The PDK used here is IHP SG13G2 with a modified .lib file: the timing, capacitance and power values were changed, while the .lef, .gds and wire RC files are unchanged. All results below are for the modified .lib, and differ from what the original PDK gives.

===== config.mk =====
export PLATFORM = ihp-sg13g2
export DESIGN_NAME = km_pipe
export DESIGN_NICKNAME = d
export VERILOG_FILES = /design/src/rtl/km_pipe.sv
export SDC_FILE = /design/constraint.sdc
export NUM_CORES = 2
export LEC_CHECK = 0
export BUFFER_PORTS_ARGS = -buffer_cell sg13g2_buf_2
export CAP_MARGIN = 10
export CORE_UTILIZATION = 35
export DETAILED_ROUTE_END_ITERATION = 10
export LIB_FILES = /design/modified/sg13g2_stdcell_typ_1p20V_25C.lib
export REMOVE_ABC_BUFFERS = 1
export SLEW_MARGIN = 20
export SYNTH_ARGS = -nofsm -noshare
export SYNTH_HDL_FRONTEND = slang
export SYNTH_SLANG_ARGS = --single-unit

===== constraint.sdc =====
create_clock -name clk -period 22.1 [get_ports clk]
set_input_delay 3.315 -clock clk [delete_from_list [all_inputs] [get_ports clk]]
set_output_delay 3.315 -clock clk [all_outputs]
set_load 0.01 [all_outputs]

===== src/rtl/km_pipe.sv =====
// rtl/km_pipe.sv - three-stage Karatsuba multiplier with accumulate mode and valid/ready flow control
// Stage 1 forms partial products, stage 2 the middle term, stage 3 is the output register.
module km_pipe #(
    parameter int DW   = 32,
    parameter int TAGW = 4
) (
    input  logic            clk,
    input  logic            rstn,
    input  logic            in_valid,
    output logic            in_ready,
    input  logic [DW-1:0]   in1,
    input  logic [DW-1:0]   in2,
    input  logic [1:0]      mode,
    input  logic            acc_clr,
    input  logic [TAGW-1:0] in_tag,
    output logic            out_valid,
    input  logic            out_ready,
    output logic [DW-1:0]   out_L,
    output logic [DW-1:0]   out_H,
    output logic [TAGW-1:0] out_tag,
    output logic [1:0]      inflight
);
    localparam int HW = DW / 2;
    localparam int PW = 2 * DW;

    localparam logic [1:0] MODE_LOW = 2'b01;
    localparam logic [1:0] MODE_MAC = 2'b10;

    logic            w_advance;
    logic            w_accept;

    logic            r_s1_v;
    logic [DW-1:0]   r_s1_z2;
    logic [DW-1:0]   r_s1_z0;
    logic [HW:0]     r_s1_sa;
    logic [HW:0]     r_s1_sb;
    logic [1:0]      r_s1_mode;
    logic            r_s1_clr;
    logic [TAGW-1:0] r_s1_tag;

    logic            r_s2_v;
    logic [DW+1:0]   r_s2_z1;
    logic [DW-1:0]   r_s2_z2;
    logic [DW-1:0]   r_s2_z0;
    logic [1:0]      r_s2_mode;
    logic            r_s2_clr;
    logic [TAGW-1:0] r_s2_tag;

    logic            r_out_valid;
    logic [DW-1:0]   r_out_l;
    logic [DW-1:0]   r_out_h;
    logic [TAGW-1:0] r_out_tag;
    logic [PW-1:0]   r_acc;

    logic [HW-1:0]   w_ah;
    logic [HW-1:0]   w_al;
    logic [HW-1:0]   w_bh;
    logic [HW-1:0]   w_bl;
    logic [DW+1:0]   w_sab;
    logic [DW+1:0]   w_z1;
    logic [PW-1:0]   w_p;
    logic [PW-1:0]   w_mac;
    logic [PW-1:0]   w_res;
    logic [PW-1:0]   w_acc_nxt;

    // The whole pipe stalls together whenever a held result is not taken.
    assign w_advance = !(r_out_valid && !out_ready);
    assign w_accept  = in_valid && w_advance;
    assign in_ready  = w_advance;

    assign w_ah = in1[DW-1:HW];
    assign w_al = in1[HW-1:0];
    assign w_bh = in2[DW-1:HW];
    assign w_bl = in2[HW-1:0];

    always_ff @(posedge clk or negedge rstn) begin
        if (!rstn) begin
            r_s1_v    <= 1'b0;
            r_s1_z2   <= '0;
            r_s1_z0   <= '0;
            r_s1_sa   <= '0;
            r_s1_sb   <= '0;
            r_s1_mode <= '0;
            r_s1_clr  <= 1'b0;
            r_s1_tag  <= '0;
        end else if (w_advance) begin
            r_s1_v <= in_valid;
            if (w_accept) begin
                r_s1_z2   <= {{HW{1'b0}}, w_ah} * {{HW{1'b0}}, w_bh};
                r_s1_z0   <= {{HW{1'b0}}, w_al} * {{HW{1'b0}}, w_bl};
                r_s1_sa   <= {1'b0, w_ah} + {1'b0, w_al};
                r_s1_sb   <= {1'b0, w_bh} + {1'b0, w_bl};
                r_s1_mode <= mode;
                r_s1_clr  <= acc_clr;
                r_s1_tag  <= in_tag;
            end
        end
    end

    // Middle Karatsuba term; never negative, so the subtraction cannot wrap.
    assign w_sab = {{(HW+1){1'b0}}, r_s1_sa} * {{(HW+1){1'b0}}, r_s1_sb};
    assign w_z1  = w_sab - {2'b00, r_s1_z2} - {2'b00, r_s1_z0};

    always_ff @(posedge clk or negedge rstn) begin
        if (!rstn) begin
            r_s2_v    <= 1'b0;
            r_s2_z1   <= '0;
            r_s2_z2   <= '0;
            r_s2_z0   <= '0;
            r_s2_mode <= '0;
            r_s2_clr  <= 1'b0;
            r_s2_tag  <= '0;
        end else if (w_advance) begin
            r_s2_v <= r_s1_v;
            if (r_s1_v) begin
                r_s2_z1   <= w_z1;
                r_s2_z2   <= r_s1_z2;
                r_s2_z0   <= r_s1_z0;
                r_s2_mode <= r_s1_mode;
                r_s2_clr  <= r_s1_clr;
                r_s2_tag  <= r_s1_tag;
            end
        end
    end

    assign w_p   = {r_s2_z2, r_s2_z0} + ({{(DW-2){1'b0}}, r_s2_z1} << HW);
    assign w_mac = (r_s2_clr ? '0 : r_acc) + w_p;

    always_comb begin
        w_res     = w_p;
        w_acc_nxt = r_acc;
        case (r_s2_mode)
            MODE_LOW: begin
                w_res = {{DW{1'b0}}, w_p[DW-1:0]};
                if (r_s2_clr) w_acc_nxt = '0;
            end
            MODE_MAC: begin
                w_res     = w_mac;
                w_acc_nxt = w_mac;
            end
            default: begin
                if (r_s2_clr) w_acc_nxt = '0;
            end
        endcase
    end

    // Accumulator moves only with a real beat entering the output register.
    always_ff @(posedge clk or negedge rstn) begin
        if (!rstn) begin
            r_out_valid <= 1'b0;
            r_out_l     <= '0;
            r_out_h     <= '0;
            r_out_tag   <= '0;
            r_acc       <= '0;
        end else if (w_advance) begin
            r_out_valid <= r_s2_v;
            if (r_s2_v) begin
                r_out_l   <= w_res[DW-1:0];
                r_out_h   <= w_res[PW-1:DW];
                r_out_tag <= r_s2_tag;
                r_acc     <= w_acc_nxt;
            end
        end
    end

    assign out_valid = r_out_valid;
    assign out_L     = r_out_l;
    assign out_H     = r_out_h;
    assign out_tag   = r_out_tag;
    assign inflight  = {1'b0, r_s1_v} + {1'b0, r_s2_v} + {1'b0, r_out_valid};

endmodule


===== ihp-sg13g2_excerpts/config.mk =====
# From ihp-sg13g2/config.mk (excerpt)
# The design's config.mk overrides what is set with ?=.
export DONT_USE_CELLS += \
sg13g2_lgcp_1 \
sg13g2_sighold \
sg13g2_slgcp_1 \
sg13g2_dfrbp_2
export MIN_ROUTING_LAYER    ?= Metal2
export MAX_ROUTING_LAYER    ?= Metal5

===== ihp-sg13g2_excerpts/tech.lef =====
# From ihp-sg13g2/lef/sg13g2_tech.lef (excerpt)
LAYER Metal2
  TYPE ROUTING ;
  DIRECTION VERTICAL ;
  PITCH 0.48 ;
  WIDTH 0.20 ;
END Metal2
LAYER Metal3
  TYPE ROUTING ;
  DIRECTION HORIZONTAL ;
  PITCH 0.42 ;
  WIDTH 0.20 ;
END Metal3
LAYER Metal4
  TYPE ROUTING ;
  DIRECTION VERTICAL ;
  PITCH 0.48 ;
  WIDTH 0.20 ;
END Metal4
LAYER Metal5
  TYPE ROUTING ;
  DIRECTION HORIZONTAL ;
  PITCH 0.42 ;
  WIDTH 0.20 ;
END Metal5
# From ihp-sg13g2/lef/sg13g2_stdcell.lef (excerpt)
SITE CoreSite
  CLASS CORE ;
  SIZE 0.48 BY 3.78 ;
END CoreSite

===== ihp-sg13g2_excerpts/setRC.tcl =====
# From ihp-sg13g2/setRC.tcl (excerpt)
# kohm/um and pF/um, for estimates until the routed wires are extracted.
set_layer_rc -layer Metal2 -resistance 2.53519E-03 -capacitance 1.69121E-04
set_layer_rc -layer Metal3 -resistance 1.54329E-03 -capacitance 1.82832E-04
set_layer_rc -layer Metal4 -resistance 6.31424E-04 -capacitance 1.66454E-04
set_layer_rc -layer Metal5 -resistance 6.84051E-04 -capacitance 8.57431E-05
set_wire_rc -signal -resistance 2.07259E-03 -capacitance 1.73072E-04
set_wire_rc -clock -resistance 2.48603E-03 -capacitance 1.44812E-04

===== ihp-sg13g2_excerpts/modified/cells.lib =====
/* Modified .lib (not the original IHP SG13G2 values) */
/* An excerpt, not the whole library; the values are the modified ones that the flow read. It holds,
   for a selection of cell families, the type with the most total area after synthesis. Some cells
   of the worst setup path after synthesis are included. Some of that path's arcs have their delay
   table, with only the index points near the path's slews and loads. Of an arc's conditions, only
   those that set its delay on the path are kept. The other tables are samples, cut to their first
   index points. Other cells, attributes and tables are omitted. */
/* /design/modified/sg13g2_stdcell_typ_1p20V_25C.lib (modified) */
library (sg13g2_stdcell_typ_1p20V_25C) {
  delay_model : table_lookup;
  capacitive_load_unit (1,pf);
  leakage_power_unit : "1pW";
  time_unit : "1ns";
  voltage_unit : "1V";
  nom_voltage : 1.2;
  power_lut_template (POWER_7x7ds1) {
    variable_1 : input_transition_time;
    variable_2 : total_output_net_capacitance;
  }
  lu_table_template (TIMING_DELAY_7x7ds1) {
    variable_1 : input_net_transition;
    variable_2 : total_output_net_capacitance;
  }
  power_lut_template (passive_POWER_7x1ds1) {
    variable_1 : input_transition_time;
  }
  cell (sg13g2_a21o_1) {
    area : 12.7008;
    pin (X) {
      direction : "output";
      function : "((A1*A2)+B1)";
      timing () {
        related_pin : "A2";
        timing_sense : positive_unate;
        timing_type : combinational;
        when : "!B1";
        cell_fall (TIMING_DELAY_7x7ds1) {
          index_1 ("0.0186, 0.0966");
          index_2 ("0.001, 0.0234");
          values ( \
            "0.11463, 0.188138", \
            "0.150257, 0.224514" \
          );
        }
      }
    }
    pin (A1) {
      direction : "input";
      capacitance : 0.00290781;
    }
    pin (A2) {
      direction : "input";
      capacitance : 0.00300385;
    }
    pin (B1) {
      direction : "input";
      capacitance : 0.00281584;
    }
  }
  cell (sg13g2_a21oi_1) {
    area : 9.072;
    cell_leakage_power : 117.911;
    pin (Y) {
      direction : "output";
      function : "!((A1*A2)+B1)";
    }
    pin (A1) {
      direction : "input";
      capacitance : 0.00322489;
    }
    pin (A2) {
      direction : "input";
      capacitance : 0.00326295;
    }
    pin (B1) {
      direction : "input";
      capacitance : 0.00307977;
    }
  }
  cell (sg13g2_and2_1) {
    area : 9.072;
    cell_leakage_power : 152.747;
    pin (X) {
      direction : "output";
      function : "(A*B)";
      timing () {
        related_pin : "A";
        timing_sense : positive_unate;
        timing_type : combinational;
        cell_rise (TIMING_DELAY_7x7ds1) {
          index_1 ("0.0186, 0.0966, 0.174");
          index_2 ("0.001, 0.0234, 0.039");
          values ( \
            "0.0755791, 0.153993, 0.203815", \
            "0.112275, 0.191799, 0.241534", \
            "0.136357, 0.216822, 0.266815" \
          );
        }
      }
    }
    pin (A) {
      direction : "input";
      capacitance : 0.0030765;
    }
    pin (B) {
      direction : "input";
      capacitance : 0.00306871;
    }
  }
  cell (sg13g2_buf_1) {
    area : 7.2576;
    cell_leakage_power : 91.5631;
    pin (X) {
      direction : "output";
      function : "A";
    }
    pin (A) {
      direction : "input";
      capacitance : 0.0024671;
    }
  }
  cell (sg13g2_buf_2) {
    area : 9.072;
    pin (X) {
      direction : "output";
      function : "A";
      timing () {
        related_pin : "A";
        timing_sense : positive_unate;
        timing_type : combinational;
        cell_rise (TIMING_DELAY_7x7ds1) {
          index_1 ("0.0186, 0.0966");
          index_2 ("0.001, 0.0468");
          values ( \
            "0.0885879, 0.199399", \
            "0.147743, 0.260262" \
          );
        }
      }
    }
    pin (A) {
      direction : "input";
      capacitance : 0.00285499;
    }
  }
  cell (sg13g2_dfrbpq_1) {
    area : 48.9888;
    cell_leakage_power : 694.302;
    pin (Q) {
      direction : "output";
      function : "IQ";
      timing () {
        related_pin : "CLK";
        timing_sense : non_unate;
        timing_type : rising_edge;
        cell_rise (TIMING_DELAY_7x7ds1) {
          index_1 ("0.0186, 0.0966");
          index_2 ("0.001, 0.0234");
          values ( \
            "0.234468, 0.332334", \
            "0.290824, 0.389553" \
          );
        }
      }
    }
    pin (CLK) {
      direction : "input";
      capacitance : 0.00390525;
      internal_power () {
        rise_power (passive_POWER_7x1ds1) {
          index_1 ("0.0186, 0.0966, 0.174");
          values ( \
            "0.0121515, 0.0117266, 0.0117556" \
          );
        }
      }
    }
    pin (D) {
      direction : "input";
      capacitance : 0.00200166;
    }
    pin (RESET_B) {
      direction : "input";
      capacitance : 0.00717219;
    }
    ff (IQ,IQN) {
      clear : "RESET_B'";
      clocked_on : "CLK";
      next_state : "D";
    }
  }
  cell (sg13g2_inv_1) {
    area : 5.4432;
    cell_leakage_power : 57.3329;
    pin (Y) {
      direction : "output";
      function : "!(A)";
      timing () {
        related_pin : "A";
        timing_sense : negative_unate;
        timing_type : combinational;
        cell_rise (TIMING_DELAY_7x7ds1) {
          index_1 ("0.0186, 0.0966");
          index_2 ("0.001, 0.0234, 0.039");
          values ( \
            "0.0267341, 0.110366, 0.166578", \
            "0.0517834, 0.165593, 0.224045" \
          );
        }
      }
    }
    pin (A) {
      direction : "input";
      capacitance : 0.00367034;
    }
  }
  cell (sg13g2_mux2_1) {
    area : 18.144;
    cell_leakage_power : 194.608;
    pin (X) {
      direction : "output";
      function : "(!S*A0)+(S*A1)";
      timing () {
        related_pin : "S";
        timing_sense : negative_unate;
        timing_type : combinational;
        when : "(A0 * !A1)";
        cell_fall (TIMING_DELAY_7x7ds1) {
          index_1 ("0.174, 0.3294");
          index_2 ("0.001, 0.0234");
          values ( \
            "0.212593, 0.285068", \
            "0.24616, 0.318739" \
          );
        }
      }
    }
    pin (A0) {
      direction : "input";
      capacitance : 0.00291958;
    }
    pin (A1) {
      direction : "input";
      capacitance : 0.00302884;
    }
    pin (S) {
      direction : "input";
      capacitance : 0.00530283;
    }
  }
  cell (sg13g2_nand2_1) {
    area : 7.2576;
    cell_leakage_power : 115.369;
    pin (Y) {
      direction : "output";
      function : "!(A*B)";
      timing () {
        related_pin : "A";
        timing_sense : negative_unate;
        timing_type : combinational;
        cell_fall (TIMING_DELAY_7x7ds1) {
          index_1 ("0.0186, 0.0966");
          index_2 ("0.001, 0.0234, 0.039");
          values ( \
            "0.0560777, 0.230904, 0.349462", \
            "0.098452, 0.308014, 0.428129" \
          );
        }
      }
      internal_power () {
        related_pin : "B";
        rise_power (POWER_7x7ds1) {
          index_1 ("0.0186, 0.0966");
          index_2 ("0.001, 0.0234, 0.039");
          values ( \
            "0.00281968, 0.00303295, 0.00299727", \
            "0.00259917, 0.00283617, 0.00284369" \
          );
        }
      }
    }
    pin (A) {
      direction : "input";
      capacitance : 0.00314566;
    }
    pin (B) {
      direction : "input";
      capacitance : 0.00324615;
    }
  }
  cell (sg13g2_nor2_1) {
    area : 7.2576;
    cell_leakage_power : 107.801;
    pin (Y) {
      direction : "output";
      function : "!(A+B)";
      timing () {
        related_pin : "A";
        timing_sense : negative_unate;
        timing_type : combinational;
        cell_fall (TIMING_DELAY_7x7ds1) {
          index_1 ("0.0966, 0.174, 0.3294");
          index_2 ("0.001, 0.0234");
          values ( \
            "0.0889855, 0.213217", \
            "0.115067, 0.274456", \
            "0.149975, 0.366846" \
          );
        }
      }
    }
    pin (A) {
      direction : "input";
      capacitance : 0.00386166;
    }
    pin (B) {
      direction : "input";
      capacitance : 0.00370721;
    }
  }
  cell (sg13g2_o21ai_1) {
    area : 9.072;
    cell_leakage_power : 102.578;
    pin (Y) {
      direction : "output";
      function : "!((A1+A2)*B1)";
      timing () {
        related_pin : "B1";
        timing_sense : negative_unate;
        timing_type : combinational;
        when : "(!A1 * A2)";
        cell_fall (TIMING_DELAY_7x7ds1) {
          index_1 ("0.0966, 0.174, 0.3294");
          index_2 ("0.001, 0.0234");
          values ( \
            "0.0934, 0.300127", \
            "0.113489, 0.361558", \
            "0.139191, 0.456285" \
          );
        }
      }
    }
    pin (A1) {
      direction : "input";
      capacitance : 0.00428187;
    }
    pin (A2) {
      direction : "input";
      capacitance : 0.00424256;
    }
    pin (B1) {
      direction : "input";
      capacitance : 0.00407623;
    }
  }
  cell (sg13g2_or2_1) {
    area : 9.072;
    cell_leakage_power : 103.406;
    pin (X) {
      direction : "output";
      function : "(A+B)";
      timing () {
        related_pin : "A";
        timing_sense : positive_unate;
        timing_type : combinational;
        cell_rise (TIMING_DELAY_7x7ds1) {
          index_1 ("0.0186, 0.0966, 0.174");
          index_2 ("0.001, 0.0234, 0.039");
          values ( \
            "0.0614397, 0.133352, 0.180694", \
            "0.101948, 0.174431, 0.22183", \
            "0.128072, 0.201502, 0.248857" \
          );
        }
      }
    }
    pin (A) {
      direction : "input";
      capacitance : 0.00320937;
    }
    pin (B) {
      direction : "input";
      capacitance : 0.00298626;
    }
  }
  cell (sg13g2_xnor2_1) {
    area : 14.5152;
    cell_leakage_power : 307.732;
    pin (Y) {
      direction : "output";
      function : "!(A^B)";
      timing () {
        related_pin : "B";
        timing_sense : positive_unate;
        timing_type : combinational;
        when : "A";
        cell_fall (TIMING_DELAY_7x7ds1) {
          index_1 ("0.0966, 0.174");
          index_2 ("0.001, 0.0234, 0.039");
          values ( \
            "0.111235, 0.211454, 0.279765", \
            "0.13348, 0.234938, 0.303225" \
          );
        }
      }
      internal_power () {
        related_pin : "B";
        rise_power (POWER_7x7ds1) {
          index_1 ("0.0186, 0.0966, 0.174");
          index_2 ("0.001, 0.0234");
          values ( \
            "0.0147957, 0.0147342", \
            "0.0141685, 0.0144617", \
            "0.0141789, 0.0144877" \
          );
        }
      }
    }
    pin (A) {
      direction : "input";
      capacitance : 0.00764563;
    }
    pin (B) {
      direction : "input";
      capacitance : 0.0069201;
    }
  }
}

Results with the modified .lib:
Word level (Yosys, flattened, before mapping)
Cells that the tools add are included.

Register bits: 345. Input port bits: 75. Output and inout port bits: 72. Logic and storage cells: 44.

Bitwise logic cells: 1. Reduce and logical (&&, ||, !) cells: 7. $add $sub $neg: 8. Eq/ne operators: 2. Multiplexer cells: 3. Multiply operators: 3.

Operators with widths (count): $mux 64 (2); $pmux 64 s2 (1); $sub 34x32->34 (2); $add 64x50->64 (1); $add 64x64->64 (1); $mul 16x16->32 (2); $add 16x16->17 (2); $mul 17x17->34 (1); $reduce_and 2->1 (3); $add 1x1->2 (1); $add 2x1->2 (1); $eq 2x1->1 const B (1); $eq 2x2->1 const B (1); $logic_and 1x1->1 (2); $logic_not 1->1 (2); $not 1->1 (1).

Longest topological paths before layout
Word-level depth: 5. Gate-level depth with buffers: 44. Mapped depth without buffers: 30.

Worst setup path after synthesis
Ideal clock, no wire load.

Path type: input-to-reg. From: input in2[19]. To: register r_s1_z2[28]. Path slack: 11499 ps. Buffers on the path: 11. Stages: 41. Required time: 21867 ps. Data arrival time: 10369 ps. Cells stage by stage: buf_4 -> buf_8 -> nand2_1 -> xor2_1 -> xnor2_1 -> buf_2 -> o21ai_1 -> buf_1 -> nand2_1 -> xor2_1 -> mux2_1 -> a21o_1 -> buf_1 -> a221oi_1 -> o21ai_1 -> buf_1 -> or2_1 -> a22oi_1 -> (+5 left out) -> buf_4 -> nand4_1 -> and4_1 -> buf_2 -> a22oi_1 -> buf_4 -> nor4_1 -> nor4_2 -> a21o_1 -> buf_2 -> nand3_1 -> a21oi_2 -> nor2_1 -> nor3_1 -> xnor2_1 -> o21ai_1 -> xnor2_1 -> o21ai_1.

Cells in the longest elaborated chain, start to end: 1.

Ends and longest elaborated chain: from (decl) (line 12) `input logic [DW-1:0] in2,`; $mul 16x16->32 (line 89) `r_s1_z2 <= {{HW{1'b0}}, w_ah} * {{HW{1'b0}}, w_bh};`; to (signal assigned) (line 89); to (decl) (line 33) `logic [DW-1:0] r_s1_z2;`.

Every way passes these cells. A chain may end at the register's enable or synchronous reset.

Final worst setup path
From: input in1[19]. To: register r_s1_z2[28].

Cells in the longest elaborated chain, start to end: 1.

Ends and longest elaborated chain: from (decl) (line 11) `input logic [DW-1:0] in1,`; $mul 16x16->32 (line 89).

Every way passes these cells.

The excerpt's cells in the synthesized netlist
Instances and area: xnor2_1 (count 1409, total area 20451.9 µm²); dfrbpq_1 (count 345, total area 16901.1 µm²); nand2_1 (count 1624, total area 11786.3 µm²); o21ai_1 (count 1063, total area 9643.5 µm²); buf_1 (count 679, total area 4927.9 µm²); a21oi_1 (count 539, total area 4889.8 µm²); nor2_1 (count 664, total area 4819.0 µm²); and2_1 (count 321, total area 2912.1 µm²); a21o_1 (count 227, total area 2883.1 µm²); or2_1 (count 285, total area 2585.5 µm²); mux2_1 (count 130, total area 2358.7 µm²); inv_1 (count 307, total area 1671.1 µm²); buf_2 (count 163, total area 1478.7 µm²); types not in the excerpt (24) (count 1711, total area 20515.7 µm²); total (count 9467, total area 107824.7 µm²).

Slew, load and delay along the worst setup path after synthesis
Ideal clock, no wire load.

Path type: input-to-reg. Input arrival: 3.3150 ns.

Arcs: buf_4 (pins A to X, edges rise to rise, input transition 0.0000 ns, fanout 8, load capacitance 0.0330 pF, cell delay 0.1374 ns); buf_8 (pins A to X, edges rise to rise, input transition 0.0773 ns, fanout 10, load capacitance 0.0314 pF, cell delay 0.1523 ns); nand2_1 (pins A to Y, edges rise to fall, input transition 0.0499 ns, fanout 3, load capacitance 0.0140 pF, cell delay 0.1828 ns); xor2_1 (pins A to X, edges fall to fall, input transition 0.1736 ns, fanout 2, load capacitance 0.0138 pF, cell delay 0.1846 ns); xnor2_1 (pins B to Y, edges fall to fall, input transition 0.1277 ns, fanout 1, load capacitance 0.0028 pF, cell delay 0.1283 ns); buf_2 (pins A to X, edges fall to fall, input transition 0.0629 ns, fanout 7, load capacitance 0.0276 pF, cell delay 0.1862 ns); o21ai_1 (pins A2 to Y, edges fall to rise, input transition 0.0871 ns, fanout 1, load capacitance 0.0025 pF, cell delay 0.1733 ns); buf_1 (pins A to X, edges rise to rise, input transition 0.1301 ns, fanout 4, load capacitance 0.0131 pF, cell delay 0.2020 ns); nand2_1 (pins B to Y, edges rise to fall, input transition 0.1031 ns, fanout 2, load capacitance 0.0110 pF, cell delay 0.2017 ns); xor2_1 (pins A to X, edges fall to rise, input transition 0.1662 ns, fanout 4, load capacitance 0.0240 pF, cell delay 0.2698 ns); mux2_1 (pins S to X, edges rise to fall, input transition 0.2449 ns, fanout 2, load capacitance 0.0061 pF, cell delay 0.2443 ns); a21o_1 (pins A2 to X, edges fall to fall, input transition 0.0501 ns, fanout 1, load capacitance 0.0024 pF, cell delay 0.1338 ns); (+17 left out); nor4_1 (pins A to Y, edges rise to fall, input transition 0.0669 ns, fanout 1, load capacitance 0.0074 pF, cell delay 0.1190 ns); nor4_2 (pins A to Y, edges fall to rise, input transition 0.0889 ns, fanout 3, load capacitance 0.0093 pF, cell delay 0.3183 ns); a21o_1 (pins A1 to X, edges rise to rise, input transition 0.2499 ns, fanout 1, load capacitance 0.0029 pF, cell delay 0.1898 ns); buf_2 (pins A to X, edges rise to rise, input transition 0.0392 ns, fanout 3, load capacitance 0.0100 pF, cell delay 0.1261 ns); nand3_1 (pins C to Y, edges rise to fall, input transition 0.0525 ns, fanout 2, load capacitance 0.0104 pF, cell delay 0.2343 ns); a21oi_2 (pins A2 to Y, edges fall to rise, input transition 0.2716 ns, fanout 2, load capacitance 0.0082 pF, cell delay 0.1531 ns); nor2_1 (pins A to Y, edges rise to fall, input transition 0.0982 ns, fanout 2, load capacitance 0.0112 pF, cell delay 0.1462 ns); nor3_1 (pins A to Y, edges fall to rise, input transition 0.1021 ns, fanout 1, load capacitance 0.0070 pF, cell delay 0.2713 ns); xnor2_1 (pins B to Y, edges rise to rise, input transition 0.2402 ns, fanout 1, load capacitance 0.0042 pF, cell delay 0.1546 ns); o21ai_1 (pins B1 to Y, edges rise to fall, input transition 0.1073 ns, fanout 1, load capacitance 0.0069 pF, cell delay 0.1521 ns); xnor2_1 (pins B to Y, edges fall to fall, input transition 0.1410 ns, fanout 1, load capacitance 0.0040 pF, cell delay 0.1375 ns); o21ai_1 (pins A2 to Y, edges fall to rise, input transition 0.0672 ns, fanout 1, load capacitance 0.0020 pF, cell delay 0.1528 ns).

Data arrival time: 10.3688 ns. Required time: 21.8675 ns. Path slack: 11.4986 ns.

Results with the modified .lib:
==> key figures <==
Outcome
  • Status: finished clean

Timing
  • Final hold vios: 0
  • Final worst slack: 10,020 ps
  • Clock skew: 29.5 ps
  • Fin crit period: 12,080 ps
  • Maximum clock rate: 82.8 MHz
  • TNS Setup: 0 ps
  • Slew @ Worst Pin: 1350 ps
  • RSZ-0062 raised after global routing: no
  • Final Cycle Share: 54.7%
  • Final Max Tran Viols: 0
  • Setup-failing EPs final: 0
  • Worst rel slew slack: 46.2%
  • Max-fanout violation count: 0

Placed design
  • Final HPWL DP: 199 mm
  • Place WS: 9580 ps
  • GPL Wtd Cong: 0.478
  • Placed Instance Area: 105,000 µm²
  • # port buffers: 146

Yosys
  • Cell taking the most area after synthesis: xnor2_1
  • Yosys cell types: 37
  • Mapped cell area: 108,000 µm²
  • Post-synthesis sequential area ratio: 15.7%
  • Synth Register Bits: 345
  • Area share of the largest cell type after synthesis: 19.0%
  • Syn_area_per_cell: 11.4 µm²
  • Cells after Synth: 9,467
  • Synth area leaders: xnor2_1, dfrbpq_1, nand2_1
  • Synth Flop Type: dfrbpq_1
  • Synth warn: 1

Clocking
  • CTS root buffer: buf_16
  • Post-CTS Hold Buffers: 0
  • Worst-Skew Late Latency: 550 ps
  • Postcts setup bufs: 0
  • Max Root-Sink Buffers: 3
  • H-tree levels: 3
  • Resize count post-CTS: 0
  • Total CTS buffers: 53
  • Clock transition at path regs: 50 ps
  • TritonCTS clock tree: done
  • Total clock sinks: 345

Finish
  • Most common cell after layout, fill and taps aside: nand2_1
  • Area delta synth->final: -0.538%
  • Fin util: 35.1%
  • # diodes: 0
  • Nets: 9,328
  • Most frequent cells in the layout: nand2_1, xnor2_1, o21ai_1
  • Layout cell share with drive strength beyond 1: 2.51%
  • Finished Cell Area: 107,000 µm²

Worst hold path
  • HP Class: reg -> reg
  • Worst Hold Path Cells: 2

Job
  • Maxcap violations: 0

Global route
  • First-pass GRT wire length: 363 mm
  • Remaining global-route overflow: 0
  • Vias in the first global route: 56,100
  • Gr usage total: 8.39%
  • Pin count of the biggest net entering global routing: 9
  • Initial antenna violation count: 0

Worst setup path
  • CP endpoint kind: flip-flop
  • R2R depth: 32
  • Max stage delay on crit path: 420 ps
  • Crit path max fanout: 8
  • Worst EP required: 22,410 ps
  • CP Launch Type: primary input
  • WP data arrival: 12,390 ps
  • Crit-path slowest cell: a21oi_1
  • Crit path kind: in -> reg
  • Critical Path Most Common Cell: xnor2_1

Die
  • Die Width: 590 µm
  • Die area: 348,000 µm²
  • Core area: 306,000 µm²
  • Tap Cells: 0
  • # rows: 146
  • Initial Util: 35.2%
  • Die Ht: 590 µm
  • Io pins: 147

Routing
  • ANT nets after route: 0
  • Post-route DRC violation count: 0
  • Metal4 wire len: 12.9 mm
  • DRT iter0 DRCs: 3,791
  • Metal2 WL: 119 mm
  • Metal3 wire len: 102 mm
  • Drt via density: 6.39
  • DR WL/cell: 25.3 µm
  • Final WL: 235 mm
  • Drt first pass iters: 5
  • Via count: 59,200
==> path summary, 6_finish.rpt <==
check / from / end / slack [ps]
worst min register to register: out_H[28] / out_H[28] / 440
min in group asynchronous: rstn / r_s1_tag[0] / 3200
max in group asynchronous: rstn / r_acc[56] / 15680
worst max-delay path: in1[19] / r_s1_z2[28] / 10020
worst min-delay path: out_H[28] / out_H[28] / 440
worst max register to register: r_s2_clr / r_acc[63] / 11820
==> flip-flops by register name, indices dropped and copies added, names as in the netlist <==
signal	cells
r_acc	64
r_s2_z1	34
out_H	32
out_L	32
r_s1_z0	32
r_s1_z2	32
r_s2_z0	32
r_s2_z2	32
r_s1_sa	17
r_s1_sb	17
out_tag	4
r_s1_tag	4
r_s2_tag	4
r_s1_mode	2
r_s2_mode	2
out_valid	1
r_s1_clr	1
r_s1_v	1
r_s2_clr	1
r_s2_v	1
==> synthesized netlist by cell type, drive strengths merged (24+ instances only) <==
| master | number |
|---|---|
| nand3b | 33 |
| buf | 952 |
| inv | 308 |
| a22oi | 184 |
| nand2 | 1626 |
| a21oi | 548 |
| and2 | 321 |
| mux2 | 130 |
| nand2b | 180 |
| a221oi | 76 |
| nand4 | 85 |
| o21ai | 1063 |
| or2 | 285 |
| xnor2 | 1409 |
| nand3 | 181 |
| nor4 | 32 |
| xor2 | 427 |
| nor3 | 99 |
| and3 | 48 |
| a21o | 227 |
| nor2 | 670 |
| dfrbpq | 345 |
| or3 | 24 |
| nor2b | 180 |
==> through the flow <==
| stage | cells | hold WS (ps) |
|---|---|---|
| after floorplan | 8515 | 400 |
| after global placement | 9198 | 420 |
| after detailed placement | 9198 | 427 |
| after CTS | 9257 | 446 |
| after global routing | 9257 | 469 |
| final | 9257 | 441 |
==> cell families (layout without fill, tap and decap cells) <==
kind of cell              after synthesis  after routing  synth area share [%]
xor gates and xnor gates             1836           1836                  24.7
muxes                                 130            130                  2.19
buffers and inverters                1260           1050                  9.37
and+or+nand+nor                      3798           3798                  28.9
DFF                                   345            345                  15.7
AOI/OAI and AO/OA                    2098           2098                  19.1
==> critical path, delay by kind of cell <==
family / cells / cell delay [ps]
AND/OR/NAND/NOR: 14 / 3950
XOR/XNOR: 6 / 1390
AO/OA/AOI/OAI: 9 / 2180
buffers and inverters: 5 / 1560
==> cell type report <==
class	count	area (µm²)
Fill cell	20400	199000
Multi-Input combinational cell	7862	80800
Sequential cell	345	16900
Timing Repair Buffer	683	5220
Clock buffer	58	2600
Inverter	308	1680
Clock inverter	1	18.1
==> per-layer routing <==
layer	GRT usage, %	share of wire, %
Metal5	0	0.048
Metal4	0.295	5.5
Metal3	13.6	44
Metal2	20.2	51
Power is not shown: default switching activity piles up to over one toggle a cycle in this logic, so the estimate is an artifact.
